**config.mk**
```make
export PLATFORM = asap7
export DESIGN_NAME = memory_s_sp_arbiter_2_flat
export DESIGN_NICKNAME = d
export VERILOG_FILES = /design/src/rtl/memory_s_sp_arbiter_2_if.sv /design/src/rtl/memory_s_sp_arbiter_2.sv /design/src/flat_wrapper.sv
export SDC_FILE = /design/constraint.sdc
export NUM_CORES = 1
export LEC_CHECK = 0
export BUFFER_PORTS_ARGS = -buffer_cell BUFx2_ASAP7_75t_R
export CORE_MARGIN = 1.2
export CORE_UTILIZATION = 46
export CORNER = BC
export DETAILED_ROUTE_END_ITERATION = 12
export MAX_ROUTING_LAYER = M5
export PLACE_DENSITY_LB_ADDON = 0.3
export SLEW_MARGIN = 5
export SYNTH_ARGS = -nofsm -noshare
export SYNTH_HDL_FRONTEND = slang
export SYNTH_SLANG_ARGS = --single-unit
```
**constraint.sdc**
```tcl
# times in ps, capacitances in fF
create_clock -name int_clock -period 192 [get_ports int_clock]
set_input_delay 38.4 -clock int_clock [delete_from_list [all_inputs] [get_ports int_clock]]
set_output_delay 38.4 -clock int_clock [all_outputs]
set_load 3 [all_outputs]
```
**src/rtl/memory_s_sp_arbiter_2_if.sv**
```systemverilog
// Bundle between the arbiter, its two client engines and the single-port SRAM.
// slave = arbiter view; master = clients plus the SRAM macro.
interface memory_s_sp_arbiter_2_if #(
  parameter int addr_width = 12,
  parameter int data_width = 8
);
  logic                  a_request;
  logic                  a_write;
  logic [addr_width-1:0] a_address;
  logic [data_width-1:0] a_write_data;
  logic                  a_ack;
  logic                  a_read_data_valid;

  logic                  b_request;
  logic                  b_write;
  logic [addr_width-1:0] b_address;
  logic [data_width-1:0] b_write_data;
  logic                  b_ack;
  logic                  b_read_data_valid;

  logic [data_width-1:0] read_data;
  logic                  init_done;

  logic                  sram_read;
  logic                  sram_write;
  logic [addr_width-1:0] sram_address;
  logic [data_width-1:0] sram_write_data;
  logic [data_width-1:0] sram_read_data;

  modport slave (
    input  a_request, a_write, a_address, a_write_data,
    input  b_request, b_write, b_address, b_write_data,
    input  sram_read_data,
    output a_ack, a_read_data_valid, b_ack, b_read_data_valid,
    output read_data, init_done,
    output sram_read, sram_write, sram_address, sram_write_data
  );

  modport master (
    output a_request, a_write, a_address, a_write_data,
    output b_request, b_write, b_address, b_write_data,
    output sram_read_data,
    input  a_ack, a_read_data_valid, b_ack, b_read_data_valid,
    input  read_data, init_done,
    input  sram_read, sram_write, sram_address, sram_write_data
  );
endinterface

```
**src/rtl/memory_s_sp_arbiter_2.sv**
```systemverilog
// Two-port round-robin front end for a single-port SRAM, with an optional
// post-reset zero fill. Read data returns one cycle after the read ack.
module memory_s_sp_arbiter_2 #(
  parameter int addr_width     = 12,
  parameter int data_width     = 8,
  parameter int clear_on_reset = 1
) (
  input  logic                     int_clock,
  input  logic                     int_reset,
  memory_s_sp_arbiter_2_if.slave   bus
);

  typedef enum logic {ST_CLEAR, ST_RUN} state_t;

  localparam logic   PORT_A    = 1'b0;
  localparam logic   PORT_B    = 1'b1;
  localparam state_t RST_STATE = (clear_on_reset != 0) ? ST_CLEAR : ST_RUN;

  state_t                state_q, state_d;
  logic [addr_width-1:0] clear_count_q, clear_count_d;
  logic                  last_grant_q, last_grant_d;
  logic                  init_done_q, init_done_d;
  logic [1:0]            vld_q, vld_d;

  // Per-requester views, index 0 = A, 1 = B
  logic [1:0]                 req, wr, gnt;
  logic [1:0][addr_width-1:0] addr;
  logic [1:0][data_width-1:0] wdata;
  logic                       sel;

  logic                  sram_read_c, sram_write_c;
  logic [addr_width-1:0] sram_address_c;
  logic [data_width-1:0] sram_write_data_c;

  assign req   = {bus.b_request, bus.a_request};
  assign wr    = {bus.b_write, bus.a_write};
  assign addr  = {bus.b_address, bus.a_address};
  assign wdata = {bus.b_write_data, bus.a_write_data};

  always_comb begin
    state_d           = state_q;
    clear_count_d     = clear_count_q;
    last_grant_d      = last_grant_q;
    init_done_d       = init_done_q;
    gnt               = '0;
    sel               = PORT_A;
    sram_read_c       = 1'b0;
    sram_write_c      = 1'b0;
    sram_address_c    = addr[PORT_A];
    sram_write_data_c = wdata[PORT_A];

    case (state_q)
      ST_CLEAR: begin
        sram_write_c      = 1'b1;
        sram_address_c    = clear_count_q;
        sram_write_data_c = '0;
        clear_count_d     = clear_count_q + 1'b1;
        if (&clear_count_q) begin
          state_d     = ST_RUN;
          init_done_d = 1'b1;
        end
      end
      ST_RUN: begin
        init_done_d = 1'b1;
        // Grants wait for init_done so the no-fill build still has one idle cycle
        if (init_done_q) begin
          if (req[PORT_A] && (!req[PORT_B] || last_grant_q == PORT_B))
            gnt[PORT_A] = 1'b1;
          else if (req[PORT_B])
            gnt[PORT_B] = 1'b1;
          sel = gnt[PORT_B];
          if (|gnt) begin
            last_grant_d      = sel;
            sram_write_c      = wr[sel];
            sram_read_c       = !wr[sel];
            sram_address_c    = addr[sel];
            sram_write_data_c = wdata[sel];
          end
        end
      end
    endcase

    if (int_reset) begin
      gnt          = '0;
      sram_read_c  = 1'b0;
      sram_write_c = 1'b0;
    end

    vld_d = gnt & ~wr;
  end

  always_ff @(posedge int_clock or posedge int_reset) begin
    if (int_reset) begin
      state_q       <= RST_STATE;
      clear_count_q <= '0;
      last_grant_q  <= PORT_B;
      init_done_q   <= 1'b0;
      vld_q         <= '0;
    end else begin
      state_q       <= state_d;
      clear_count_q <= clear_count_d;
      last_grant_q  <= last_grant_d;
      init_done_q   <= init_done_d;
      vld_q         <= vld_d;
    end
  end

  assign bus.a_ack             = gnt[PORT_A];
  assign bus.b_ack             = gnt[PORT_B];
  assign bus.a_read_data_valid = vld_q[PORT_A];
  assign bus.b_read_data_valid = vld_q[PORT_B];
  assign bus.read_data         = bus.sram_read_data;
  assign bus.init_done         = init_done_q;
  assign bus.sram_read         = sram_read_c;
  assign bus.sram_write        = sram_write_c;
  assign bus.sram_address      = sram_address_c;
  assign bus.sram_write_data   = sram_write_data_c;

endmodule

```
**src/flat_wrapper.sv**
```systemverilog
// flat-port wrapper written by rule: the top's interface ports become plain ports
module memory_s_sp_arbiter_2_flat 
#(
  parameter int addr_width     = 12,
  parameter int data_width     = 8,
  parameter int clear_on_reset = 1
)
  (int_clock, int_reset, bus_a_request, bus_a_write, bus_a_address, bus_a_write_data, bus_b_request, bus_b_write, bus_b_address, bus_b_write_data, bus_sram_read_data, bus_a_ack, bus_a_read_data_valid, bus_b_ack, bus_b_read_data_valid, bus_read_data, bus_init_done, bus_sram_read, bus_sram_write, bus_sram_address, bus_sram_write_data);
  memory_s_sp_arbiter_2_if #(.addr_width(addr_width), .data_width(data_width)) bus_i ();
  input  logic int_clock;
  input  logic int_reset;
  input wire logic [$bits(bus_i.a_request)-1:0] bus_a_request;
  input wire logic [$bits(bus_i.a_write)-1:0] bus_a_write;
  input wire logic [$bits(bus_i.a_address)-1:0] bus_a_address;
  input wire logic [$bits(bus_i.a_write_data)-1:0] bus_a_write_data;
  input wire logic [$bits(bus_i.b_request)-1:0] bus_b_request;
  input wire logic [$bits(bus_i.b_write)-1:0] bus_b_write;
  input wire logic [$bits(bus_i.b_address)-1:0] bus_b_address;
  input wire logic [$bits(bus_i.b_write_data)-1:0] bus_b_write_data;
  input wire logic [$bits(bus_i.sram_read_data)-1:0] bus_sram_read_data;
  output wire logic [$bits(bus_i.a_ack)-1:0] bus_a_ack;
  output wire logic [$bits(bus_i.a_read_data_valid)-1:0] bus_a_read_data_valid;
  output wire logic [$bits(bus_i.b_ack)-1:0] bus_b_ack;
  output wire logic [$bits(bus_i.b_read_data_valid)-1:0] bus_b_read_data_valid;
  output wire logic [$bits(bus_i.read_data)-1:0] bus_read_data;
  output wire logic [$bits(bus_i.init_done)-1:0] bus_init_done;
  output wire logic [$bits(bus_i.sram_read)-1:0] bus_sram_read;
  output wire logic [$bits(bus_i.sram_write)-1:0] bus_sram_write;
  output wire logic [$bits(bus_i.sram_address)-1:0] bus_sram_address;
  output wire logic [$bits(bus_i.sram_write_data)-1:0] bus_sram_write_data;
  assign bus_i.a_request = bus_a_request;
  assign bus_i.a_write = bus_a_write;
  assign bus_i.a_address = bus_a_address;
  assign bus_i.a_write_data = bus_a_write_data;
  assign bus_i.b_request = bus_b_request;
  assign bus_i.b_write = bus_b_write;
  assign bus_i.b_address = bus_b_address;
  assign bus_i.b_write_data = bus_b_write_data;
  assign bus_i.sram_read_data = bus_sram_read_data;
  assign bus_a_ack = bus_i.a_ack;
  assign bus_a_read_data_valid = bus_i.a_read_data_valid;
  assign bus_b_ack = bus_i.b_ack;
  assign bus_b_read_data_valid = bus_i.b_read_data_valid;
  assign bus_read_data = bus_i.read_data;
  assign bus_init_done = bus_i.init_done;
  assign bus_sram_read = bus_i.sram_read;
  assign bus_sram_write = bus_i.sram_write;
  assign bus_sram_address = bus_i.sram_address;
  assign bus_sram_write_data = bus_i.sram_write_data;
  memory_s_sp_arbiter_2 #(.addr_width(addr_width), .data_width(data_width), .clear_on_reset(clear_on_reset)) u_core (.int_clock(int_clock), .int_reset(int_reset), .bus(bus_i));
endmodule
```
==> results of run 1 <==
[state kept, by name, summed over array words and instances, names as in the netlist]
| name | cells |
|---|---|
| u_core.clear_count_q | 12 |
| u_core.vld_q | 2 |
| u_core.bus.init_done | 1 |
| u_core.last_grant_q | 1 |
| u_core.state_q | 1 |
[worst paths after layout]
check	to	slack, ps
max reg2reg	u_core.clear_count_q[11]$_DFFE_PP0N_	13
min reg2reg	u_core.state_q$_DFF_PP0_	47
max in group asynchronous	u_core.last_grant_q$_DFFE_PP1P_	132
max	bus_sram_write	-36
min in group asynchronous	u_core.bus.init_done$_DFFE_PP0P_	30
min	u_core.vld_q[1]$_DFF_PP0_	17
[worst max-delay path, stage by stage (launching register included)]
cell                     delay, ps
DFFASRHQNx1_ASAP7_75t_R         54
INVx2_ASAP7_75t_R               13
BUFx3_ASAP7_75t_R               16
AO21x1_ASAP7_75t_R              17
AO21x1_ASAP7_75t_R              19
AO32x1_ASAP7_75t_R              22
BUFx3_ASAP7_75t_R               16
[kinds of logic after synthesis]
group | Yosys count | synth area share
buf+inv | 42 | 0.119
flops | 17 | 0.314
xor+xnor | 10 | 0.0781
compound gates | 31 | 0.189
simple gates | 68 | 0.298
other cells | 1 | 0.00213
[report_power, final]
group / switching (µW) / internal (µW) / total (µW)
Sequential: 0 / 79.5 / 79.5
Clock: 46.1 / 56.3 / 102
Combinational: 18.2 / 24.3 / 42.6
Total: 64.3 / 160 / 224
[metrics by stage]
stage,std cells,hold slack [ps]
finish,319,16.9
global route,319,15.1
CTS,313,15.9
detailed placement,304,46.6
global placement,304,45.4
floorplan,185,41.4
[area by class of cell]
class / count / area (µm²)
clock buffer: 4 / 0.452
timing repair buffer: 97 / 8.30
fill: 249 / 12.1
sequential: 17 / 6.44
tap: 48 / 1.40
inverter: 25 / 1.15
tie: 17 / 0.744
multi-input combinational: 111 / 12.1
[what timing repair did]
item | 4_1_cts | 5_1_grt
pin swaps | 7 | 10
cloned | 1 | 1
gates resized for setup | 23 | 10
endpoints found under the setup margin | 24 | 24
setup buffers | 4 | 5
[layer usage]
metal  routed length, µm  vias to the layer above
M1                     -                      749
M2                   188                      992
M3                   249                      156
M4                    70                       59
M5                    45                        0
M6                     0                        0
M7                     0                        -
[cell usage in the layout (no fill, tap or decap), drive strengths merged]
master / count
OR5: 3
NAND2: 4
OR4: 3
AO21: 2
TIEHI: 17
OA211: 4
OA21: 8
AO221: 11
XNOR2: 10
OAI21: 4
AND3: 15
BUF: 101
DFFASRHQN: 17
NOR2: 5
INV: 25
AND2: 29
AOI21: 1
AO211: 2
OR2: 5
AO32: 1
OR3: 4
==> results, run 1 <==
- The number of antenna cells inserted is 0.
- The total power consumption of the routed design is 224 µW.
- The worst hold path depth is 3.
- From bottom edge to top edge, the die measures 9.08 µm.
- Once detailed placement completed, the half-perimeter wirelength came to 400 µm.
- The netlist uses 24 different library cells.
- The number of detailed-route iterations in the first pass is 3.
- Yosys instantiated no cell more often than AND2x2_ASAP7_75t_R.
- For the final routed database, the setup TNS stands at -774 ps.
- The worst setup path is launched from a register.
- For this configuration, the core starts out at a cell density of 0.481.
- The timing startpoint of the critical path is u_core.last_grant_q$_DFFE_PP1P_.
- The worst-case IR drop observed on VDD is 0.00281 V.
- The number of warnings reported in the yosys synthesis log is 1.
- The area growth from synthesis to layout is 48.9%.
- The M2 layer usage reported by global route is 0.165.
- After global routing, the most crowded layer is M2.
- In the global route stage, M4 resource usage came out at 0.0324.
- The average instance in the mapped netlist occupies 0.121 µm².
- The worst setup path is captured at a primary output.
- The detail-routed net length per standard cell is 1.74 µm.
- The transition at the pin with the smallest max-transition slack is 39.6 ps.
- The final count of negative-setup-slack endpoints is 24.
- The tool flagged a number of max-cap violations equal to 0.
- The region available for standard cell placement spans 42.7 µm².
- From left edge to right edge, the die measures 9.08 µm.
- The count of final max-slew check failures was 0.
- The first global-routing pass estimated about 820 µm of wire.
- No sink is reached through more buffers than the 2 on the longest clock path.
- The post-route standard cell area excluding fillers is 30.6 µm².
- For this run, the share of the core covered by cells in the final layout is 0.716.
- The commonest cells after synthesis are AND2x2_ASAP7_75t_R (29), INVx1_ASAP7_75t_R (22), DFFASRHQNx1_ASAP7_75t_R (17), BUFx2_ASAP7_75t_R (16), AND3x1_ASAP7_75t_R (15).
- In this run the power density over the cells is 7340 mW/mm².
- The final critical-path share of the clock period is 1.19.
- The fraction of synthesized cell area taken by the top area cell type is 0.314.
- The worst endpoint required time is 154 ps.
- The number of input and output port buffers inserted is slightly above 70.
- For the worst-skew pair, the clock arrives at the later sink with an insertion delay of 34 ps.
- In this run the remaining antenna-violating nets after routing total 0.
- Setup repair after global routing could not meet its margin everywhere.
- The worst register-to-register path begins at u_core.clear_count_q[5]$_DFFE_PP0N_.
- The library cell used as clock root buffer is BUFx2_ASAP7_75t_R.
- The most frequently used flop master after synthesis is DFFASRHQNx1_ASAP7_75t_R.
- For this run, the top clock speed supported by timing is between 4 and 5 GHz.
- The total clock sinks is 17.
- The detailed router placed between 1500 and 2000 vias in this run.
- The area of the die is 82.4 µm².
- The post-place instance area is ~28 µm².
- After synthesis the netlist holds a flip-flop and latch count of 17.
- TritonCTS built the clock tree.
- The number of hold violations in the final report was 0.
- The worst pin sits at a relative slew slack of 0.876.
- The least setup slack across all paths after layout is -36.4 ps.
- In this run the number of H-tree levels came out at 1.
- After detailed routing, the number of remaining DRC violations is 0.
- The maximum fanout along the worst path is 4.
- After synthesis, the cell types taking the most area are DFFASRHQNx1_ASAP7_75t_R (31%), AND2x2_ASAP7_75t_R (12%), AO221x1_ASAP7_75t_R (7.8%), XNOR2x2_ASAP7_75t_R (7.8%), AND3x1_ASAP7_75t_R (6.4%).
- The run finished, with violations left.
- Of all cell types, the one taking the most synthesized area is DFFASRHQNx1_ASAP7_75t_R.
- The start-to-end type of the worst setup path is reg2out.
- The post-route minimum period is 228 ps.
- The combined area of all synthesized cells is 20.5 µm².
- For this block, the initial DRC count from the detailed router was 36.
- For this design, the CTS-stage hold fixing added 0 buffers.
- The post-CTS clock slew at the launch and capture registers of the worst setup and hold paths is 25 ps.
- The startpoint identified for the worst hold timing path is bus_b_write.
- Before CTS, the worst setup slack after placement is -8.20 ps.
- The path class of the tightest hold or removal check is in2reg.
- The floorplan has 24 rows.
- The length in cells of the worst reg-to-reg path is 4.
- Entering global routing, the biggest net connects 22 pins.
- Of the cells placed in the final design, the portion with a size suffix greater than 1 is 0.613.
- The M3 demand-to-capacity share in global routing is 0.147.
- The number of clock buffers inserted by TritonCTS is 3.
- The via count of the first global-routing pass was 1831.
- The cell count after synthesis is 169.
- The residual overflow from global routing is 0.
- The number of top-level design ports is ~90.
- The arrival time at the worst endpoint is 190 ps.
- The final reports fail on setup timing.
- After detailed routing, the number of vias per cell comes to a little over 6.
- For the final database, setup skew stands at around 3.2 ps.
- The total routing usage reported by global routing is 0.104.
- Summed over all layers, the routed wires come to 554 µm.
- At the end of routability-driven placement, the weighted congestion stood at 0.542.
- The layout net count is approximately 330.
- The leakage power of the design is about 0.021 µW.
- In the synthesized netlist the async set-or-reset flop fraction comes to 1.00.
- The sequential element share of the synthesized area is 0.314.
No activity file was read; power rests on OpenSTA's default activity.
==> run 2, diff against run 1 <==
--- a/config.mk
+++ b/config.mk
@@ -6,6 +6,7 @@
 export NUM_CORES = 1
 export LEC_CHECK = 0
 export BUFFER_PORTS_ARGS = -buffer_cell BUFx2_ASAP7_75t_R
+export CORE_ASPECT_RATIO = 1.4
 export CORE_MARGIN = 1.2
 export CORE_UTILIZATION = 46
 export CORNER = BC
==> run 2 against run 1 <==
Count of clock-buffer cells in the layout did not move. Register-to-register slack barely moved. The flow still finishes with violations (setup timing). Combinational power shrank 2%. Critical path depth down 1. Hold slack gained 1.5 ps. Via count shrank 1.6%. Critical path type unchanged.
==> results, run 2 (synthesis results as in run 1) <==
- The initial core utilization is 0.488 (was 0.481).
- The maximum number of pins on one net before global-route repair is 31 (was 22).
- Failing checks: setup timing (unchanged).
- The total vias in the final route is 1924 (was 1956).
- The detail-routed net length per standard cell is 1.71 µm (was 1.74 µm).
- Result of the run: finished, violations left (unchanged).
- The total clock sinks is 17 (unchanged).
- The headroom to the max-slew limit came to 0.868 (was 0.876).
- The final routed DRC violation total is 0 (unchanged).
- The number of violations reported at the end of detailed-routing iteration 0 was 39 (was 36).
- The arrival time at the worst endpoint is 189 ps (was 190 ps).
- The total routed wirelength is 552 µm (was 554 µm).
- The utilization after layout is 0.727 (was 0.716).
- The post-DP HPWL is 391 µm (was 400 µm).
- The terminus of the critical flop-to-flop path is u_core.bus.init_done$_DFFE_PP0P_ (was u_core.clear_count_q[11]$_DFFE_PP0N_).
- The number of detailed-route iterations in the first pass was 4 (was 3).
- The power per standard cell area is 6210 mW/mm² (was 7340 mW/mm²).
- The worst endpoint required time came to 154 ps (about the same).
- The leakage power of the design came to 0.0210 µW (was 0.0212 µW).
- The maximum buffer depth of the clock tree was 2 (unchanged).
- The area growth from synthesis to layout is 48.9% (unchanged).
- List of cells traversed by the critical path: BUFx3 > BUFx3 > OA211x2 > AO221x1 > BUFx3 (was INVx2 > BUFx3 > AO21x1 > AO21x1 > AO32x1 > BUFx3).
- The horizontal extent of the die is 8.05 µm (was 9.08 µm).
- The number of hold buffers added after CTS is 0 (unchanged).
- The start-to-end type of the worst setup path is reg2out (unchanged).
- The kind of cell adding the most delay to the critical path is compound AO/OA/AOI/OAI gates (unchanged).
- The maximum fanout along the worst path is 10 (was 4).
- The peak ir drop on the vdd network is 0.00319 V (was 0.00281 V).
- The startpoint of the worst hold path is bus_b_write (unchanged).
- The worst flop-to-flop path startpoint is u_core.clear_count_q[4]$_DFFE_PP0N_ (was u_core.clear_count_q[5]$_DFFE_PP0N_).
- The clock skew after layout is 2.41 ps (was 3.23 ps).
- The fraction of layout instances using a drive strength above 1 is 0.607 (was 0.613).
- The count of maximum capacitance violations is 0 (unchanged).
- The number of antenna cells inserted was 0 (unchanged).
- The post-route minimum period is 227 ps (was 228 ps).
- The count of final max-slew check failures is 0 (unchanged).
- The largest register by flop count is u_core.clear_count_q (unchanged).
- The kind of start point of the critical path is a register (unchanged).
- The final critical-path share of the clock period came to 1.18 (was 1.19).
- The total number of placement rows is 28 (was 24).
- The post-CTS clock slew at the launch and capture registers of the worst setup and hold paths is 20 ps (was 25 ps).
- The clock latency at the later pin of the worst-skew pair is 32 ps (was 34 ps).
- The peak clock frequency supported by timing came to 4.40 GHz (was 4.38 GHz).
- The least setup slack across all paths after layout is -35.4 ps (was -36.4 ps).
- The number of top-level design ports came to 89 (unchanged).
- The length in cells of the worst reg-to-reg path was 4 (unchanged).
- The number of input and output port buffers inserted is 72 (unchanged).
- RSZ-0062 raised after global routing: true (unchanged).
- The remaining antenna violation count after routing is 0 (unchanged).
- The via density per instance is 5.96 (was 6.13).
- The H-tree level count was 1 (unchanged).
- The category of the worst setup path capture point is a primary output (unchanged).
- The worst-case hold slack is 18.4 ps (was 16.9 ps).
- Registers with the most flip-flops: u_core.clear_count_q x12, u_core.vld_q x2 (unchanged).
- The area of the die is 82.9 µm² (was 82.4 µm²).
- The wire length of the first global-routing pass was 875 µm (was 815 µm).
- The area of the placeable core came to 42.0 µm² (was 42.7 µm²).
- Most frequent cells in the layout: BUFx2_ASAP7_75t_R (52), BUFx3_ASAP7_75t_R (33), AND2x2_ASAP7_75t_R (29), INVx1_ASAP7_75t_R (21) (was BUFx2_ASAP7_75t_R (52), BUFx3_ASAP7_75t_R (39), AND2x2_ASAP7_75t_R (29), INVx1_ASAP7_75t_R (21)).
- The flip-flop count of the largest register after layout came to 12 (unchanged).
- The commonest non-fill, non-tap cell in the layout was BUFx2_ASAP7_75t_R (unchanged).
- The worst hold path depth came to 3 (unchanged).
- The overall die height is 10.3 µm (was 9.08 µm).
- The timing startpoint of the critical path is u_core.last_grant_q$_DFFE_PP1P_ (unchanged).
- The total routing usage reported by global routing was 0.102 (was 0.104).
- The layout net count was 322 (was 326).
- The final count of negative-setup-slack endpoints came to 24 (unchanged).
- The path category of the worst min-delay check is in2reg (unchanged).
- The TritonCTS clock tree was built (unchanged).
- The via count of the first global-routing pass is 1782 (was 1831).
- The residual overflow from global routing is 0 (unchanged).
- The reg-to-reg setup timing slack is 13 ps (about the same).
- The routability-driven placement congestion ratio is 0.547 (was 0.542).
- The number of buffers and inverters on the critical path is 3 (unchanged).
- The total power consumption of the routed design is 190 µW (was 224 µW).
- The largest stage delay on the critical path is 48 ps (was 54 ps).
- The number of clock buffers inserted by TritonCTS is 3 (unchanged).
- The cell with the biggest individual delay on the critical path was DFFASRHQNx1_ASAP7_75t_R (unchanged).
- The number of hold violations in the final report is 0 (unchanged).
- The capture endpoint of the worst hold path is u_core.vld_q[1]$_DFF_PP0_ (unchanged).
- The library cell used as clock root buffer is BUFx2_ASAP7_75t_R (unchanged).
- By instance count, the cell type seen most on the critical path is BUFx3_ASAP7_75t_R.
- The transition at the pin with the smallest max-transition slack is 42.2 ps (was 39.6 ps).
-- run 2: final cells by class --
class | count | area, µm²
multi-input combinational | 113 | 12.4
fill | 216 | 11.5
timing repair buffer | 91 | 7.84
sequential | 17 | 6.44
tap | 56 | 1.63
inverter | 25 | 1.18
tie | 17 | 0.744
clock buffer | 4 | 0.292
-- run 2: how the worst max path moves through the flow --
stage | slack [ps] | cells past startpoint | end
after floorplan | 3 | 5 | bus_sram_address[0]
after global placement | -9 | 6 | bus_sram_address[0]
after detailed placement | -10 | 6 | bus_sram_address[0]
after CTS | -35 | 5 | bus_sram_address[3]
after global routing | -42 | 5 | bus_sram_address[10]
final | -35 | 5 | bus_sram_address[10]
-- run 2: tightest hold or removal path, cell delays in order --
cell and delay [ps]:
BUFx2_ASAP7_75t_R 11, OR4x1_ASAP7_75t_R 11, INVx1_ASAP7_75t_R 5
-- run 2: per-layer routing --
metal,GRT usage,up-vias,part of all wire,routed length [µm]
M7,-,-,0,0
M6,-,0,0,0
M5,0.0307,0,0.049,27
M4,0.0257,41,0.12,66
M3,0.153,150,0.46,256
M2,0.174,986,0.37,202
M1,-,747,-,-
-- run 2: stage by stage --
step / cells / setup TNS [ps] / worst slack (ps) / cell area (µm²)
after floorplan: 185 / 0 / 2.99 / 21.2
after global placement: 306 / -93.4 / -8.64 / 27.7
after detailed placement: 306 / -106 / -9.56 / 27.7
after CTS: 320 / -745 / -34.8 / 30.1
after global routing: 323 / -902 / -42.4 / 30.6
final: 323 / -743 / -35.4 / 30.6
-- run 2: power by group --
| group | total (µW) | internal [µW] | switching, µW |
|---|---|---|---|
| clock network | 68.3 | 27.8 | 40.5 |
| registers | 79.6 | 79.6 | 0 |
| logic | 41.8 | 23.5 | 18.4 |
-- run 2: timing repair --
action | 4_1_cts | 5_1_grt
setup buffers | 7 | 3
pin swaps | 12 | 13
endpoints found under the setup margin | 24 | 24
cloned | 3 | 1
gates resized for setup | 31 | 8
==> run 3, diff against run 2 <==
--- a/config.mk
+++ b/config.mk
@@ -10,6 +10,7 @@
 export CORE_MARGIN = 1.2
 export CORE_UTILIZATION = 46
 export CORNER = BC
+export CTS_CLUSTER_DIAMETER = 25
 export DETAILED_ROUTE_END_ITERATION = 12
 export MAX_ROUTING_LAYER = M5
 export PLACE_DENSITY_LB_ADDON = 0.3
==> constraint.sdc (replaced) <==
# times in ps, capacitances in fF
create_clock -name int_clock -period 220 [get_ports int_clock]
set_input_delay 44 -clock int_clock [delete_from_list [all_inputs] [get_ports int_clock]]
set_output_delay 44 -clock int_clock [all_outputs]
set_load 3 [all_outputs]
==> run 3 against run 2 <==
The run still ends with setup timing unresolved. Clock power rose by 25%. Final area rose by 1.5%. Global-route usage increased by 0.93 points. Via count increased by 3.0%. First-iteration DRC count is 72% higher. Flip-flop and latch count did not move. Critical endpoint is now bus_sram_address[4].
==> results, run 3 (synthesis results as in run 1) <==
- The clock latency at the later pin of the worst-skew pair is 33 ps (was 32 ps).
- The area of the die is 82.9 µm² (unchanged).
- The power per standard cell area is 6170 mW/mm² (was 6210 mW/mm²).
- The peak ir drop on the vdd network is 0.00319 V (about the same).
- The largest register by flop count is u_core.clear_count_q (unchanged).
- The post-DP HPWL was 383 µm (was 391 µm).
- The commonest non-fill, non-tap cell in the layout is BUFx2_ASAP7_75t_R (unchanged).
- The kind of start point of the critical path was a register (unchanged).
- The final routed DRC violation total came to 0 (unchanged).
- The initial core utilization is 0.488 (unchanged).
- The number of hold violations in the final report came to 0 (unchanged).
- The layout net count is 324 (was 322).
- The headroom to the max-slew limit is 0.826 (was 0.868).
- The count of final max-slew check failures is 0 (unchanged).
- The residual overflow from global routing is 0 (unchanged).
- The maximum fanout along the worst path is 5 (was 10).
- The post-place instance area was 27.2 µm² (was 27.7 µm²).
- The area growth from synthesis to layout is 51.2% (was 48.9%).
- The maximum number of pins on one net before global-route repair is 33 (was 31).
- The final count of negative-setup-slack endpoints came to 23 (was 24).
- The transition at the pin with the smallest max-transition slack is 55.6 ps (was 42.2 ps).
- RSZ-0062 raised after global routing: true (unchanged).
- The post-CTS clock slew at the launch and capture registers of the worst setup and hold paths was 22 ps (was 20 ps).
- The clock skew after layout was 2.45 ps (was 2.41 ps).
- The maximum buffer depth of the clock tree was 2 (unchanged).
- The routability-driven placement congestion ratio came to 0.538 (was 0.547).
- The number of top-level design ports came to 89 (unchanged).
- The worst slack at placement is 7.77 ps (was -9.56 ps).
- The total routed wirelength is 588 µm (was 552 µm).
- The category of the worst setup path capture point was a primary output (unchanged).
- The utilization after layout is 0.738 (was 0.727).
- The path category of the worst min-delay check is in2reg (unchanged).
- The post-route standard cell area excluding fillers is 31.0 µm² (was 30.6 µm²).
- Most frequent cells in the layout: BUFx2_ASAP7_75t_R (51), BUFx3_ASAP7_75t_R (34), AND2x2_ASAP7_75t_R (29), INVx1_ASAP7_75t_R (21) (was BUFx2_ASAP7_75t_R (52), BUFx3_ASAP7_75t_R (33), AND2x2_ASAP7_75t_R (29), INVx1_ASAP7_75t_R (21)).
- The total number of placement rows is 28 (unchanged).
- The least setup slack across all paths after layout was -11.2 ps (was -35.4 ps).
- The number of input and output port buffers inserted was 72 (unchanged).
- The fraction of layout instances using a drive strength above 1 is 0.610 (was 0.607).
- The number of detailed-route iterations in the first pass is 3 (was 4).
- In the finished design, the share of the clock period the worst path needs comes to 1.05.
- The arrival time at the worst endpoint is 187 ps (was 189 ps).
- The overall die height is 10.3 µm (unchanged).
- For this run, the top clock speed supported by timing is 4.33 GHz.
- The fill cell instance count of the final layout is 216 (unchanged).
- Failing checks: setup timing (unchanged).
- The total clock sinks came to 17 (unchanged).
- The TritonCTS clock tree is built (unchanged).
- The total routing usage reported by global routing came to 0.112 (was 0.102).
- The remaining antenna violation count after routing came to 0 (unchanged).
- The leakage power of the design is 0.0214 µW (was 0.0210 µW).
- The total vias in the final route is 1981 (was 1924).
- The worst endpoint required time is 176 ps (was 154 ps).
- The horizontal extent of the die came to 8.05 µm (unchanged).
- The number of antenna cells inserted was 0 (unchanged).
- The library cell used as clock root buffer is BUFx2_ASAP7_75t_R (unchanged).
- Result of the run: finished, violations left (unchanged).
- The number of violations reported at the end of detailed-routing iteration 0 is 67 (was 39).
- The via count of the first global-routing pass came to 1838 (was 1782).
- The number of hold buffers added after CTS was 0 (unchanged).
- The area of the placeable core is 42.0 µm² (unchanged).
- The count of maximum capacitance violations is 0 (unchanged).
- The post-route minimum period is approximately 230 ps.
- The start-to-end type of the worst setup path is reg2out (unchanged).
- The H-tree level count is 1 (unchanged).
- The detail-routed net length per standard cell is 1.81 µm (was 1.71 µm).
- The flip-flop count of the largest register after layout was 12 (unchanged).
- The worst-case hold slack is 23.1 ps (was 18.4 ps).
- The via density per instance is 6.10 (was 5.96).
- Registers with the most flip-flops: u_core.clear_count_q x12, u_core.vld_q x2 (unchanged).
- The wire length of the first global-routing pass is 932 µm (was 875 µm).
- The number of clock buffers inserted by TritonCTS is 3 (unchanged).
## run 3: cell types whose count changed in the layout (fill, tap and decap cells not counted), sizes merged
cell   change
BUF        +1
AO211      +1
## run 3: final timing paths
check | startpoint | to | slack (ps) | depth (start not counted)
min in group asynchronous | int_reset | u_core.vld_q[0]$_DFF_PP0_ | 36 | 3
worst max-delay path | u_core.bus.init_done$_DFFE_PP0P_ | bus_sram_address[4] | -11 | 5
worst min-delay path | bus_b_write | u_core.vld_q[1]$_DFF_PP0_ | 23 | 3
worst min register to register | u_core.clear_count_q[11]$_DFFE_PP0N_ | u_core.state_q$_DFF_PP0_ | 46 | 1
worst max register to register | u_core.clear_count_q[7]$_DFFE_PP0N_ | u_core.clear_count_q[11]$_DFFE_PP0N_ | 35 | 4
max in group asynchronous | int_reset | u_core.last_grant_q$_DFFE_PP1P_ | 152 | 3
## run 3: what timing repair did
action,CTS,global route
pin swaps,24,19
gates cloned,5,0
setup endpoints to repair,24,24
resized for setup,37,1
setup buffers,12,3
## run 3: layer usage
layer | part of all wire | global-route usage | routed length [µm] | vias to the layer above
M1 | - | - | - | 754
M2 | 0.35 | 0.182 | 205 | 1026
M3 | 0.48 | 0.177 | 283 | 160
M4 | 0.12 | 0.0271 | 72 | 41
M5 | 0.046 | 0.0297 | 27 | 0
M6 | 0 | - | 0 | 0
M7 | 0 | - | 0 | -
## run 3: final cells by class
| cell class | instances | area, µm² | share of cell area |
|---|---|---|---|
| clock buffer | 4 | 0.452 | 0.0146 |
| inverter | 25 | 1.17 | 0.0376 |
| multi-input combinational | 114 | 12.7 | 0.408 |
| sequential | 17 | 6.44 | 0.208 |
| tap | 56 | 1.63 | 0.0526 |
| tie | 17 | 0.744 | 0.0240 |
| timing repair buffer | 92 | 7.93 | 0.256 |
## run 3: report_power, final
group          internal [µW]  switching (µW)  total, µW
logic                   19.8            16.5       36.3
clock network           49.0            36.6       85.7
registers               69.4               0       69.4
total                    138            53.2        191
## run 3: through the flow
stage | total power, µW | cells | setup TNS, ps
2_1_floorplan | 89.5 | 185 | 0
3_3_place_gp | 105 | 301 | 0
3_5_place_dp | 105 | 301 | 0
4_1_cts | 192 | 322 | -161
5_1_grt | 197 | 325 | -320
6_report | 191 | 325 | -196
## run 3: worst max-delay path, cell delays in order, from the launching register on
cell	delay [ps]
DFFASRHQNx1_ASAP7_75t_R	56
BUFx3_ASAP7_75t_R	23
AO211x2_ASAP7_75t_R	22
AND3x1_ASAP7_75t_R	14
AO221x1_ASAP7_75t_R	22
BUFx3_ASAP7_75t_R	15
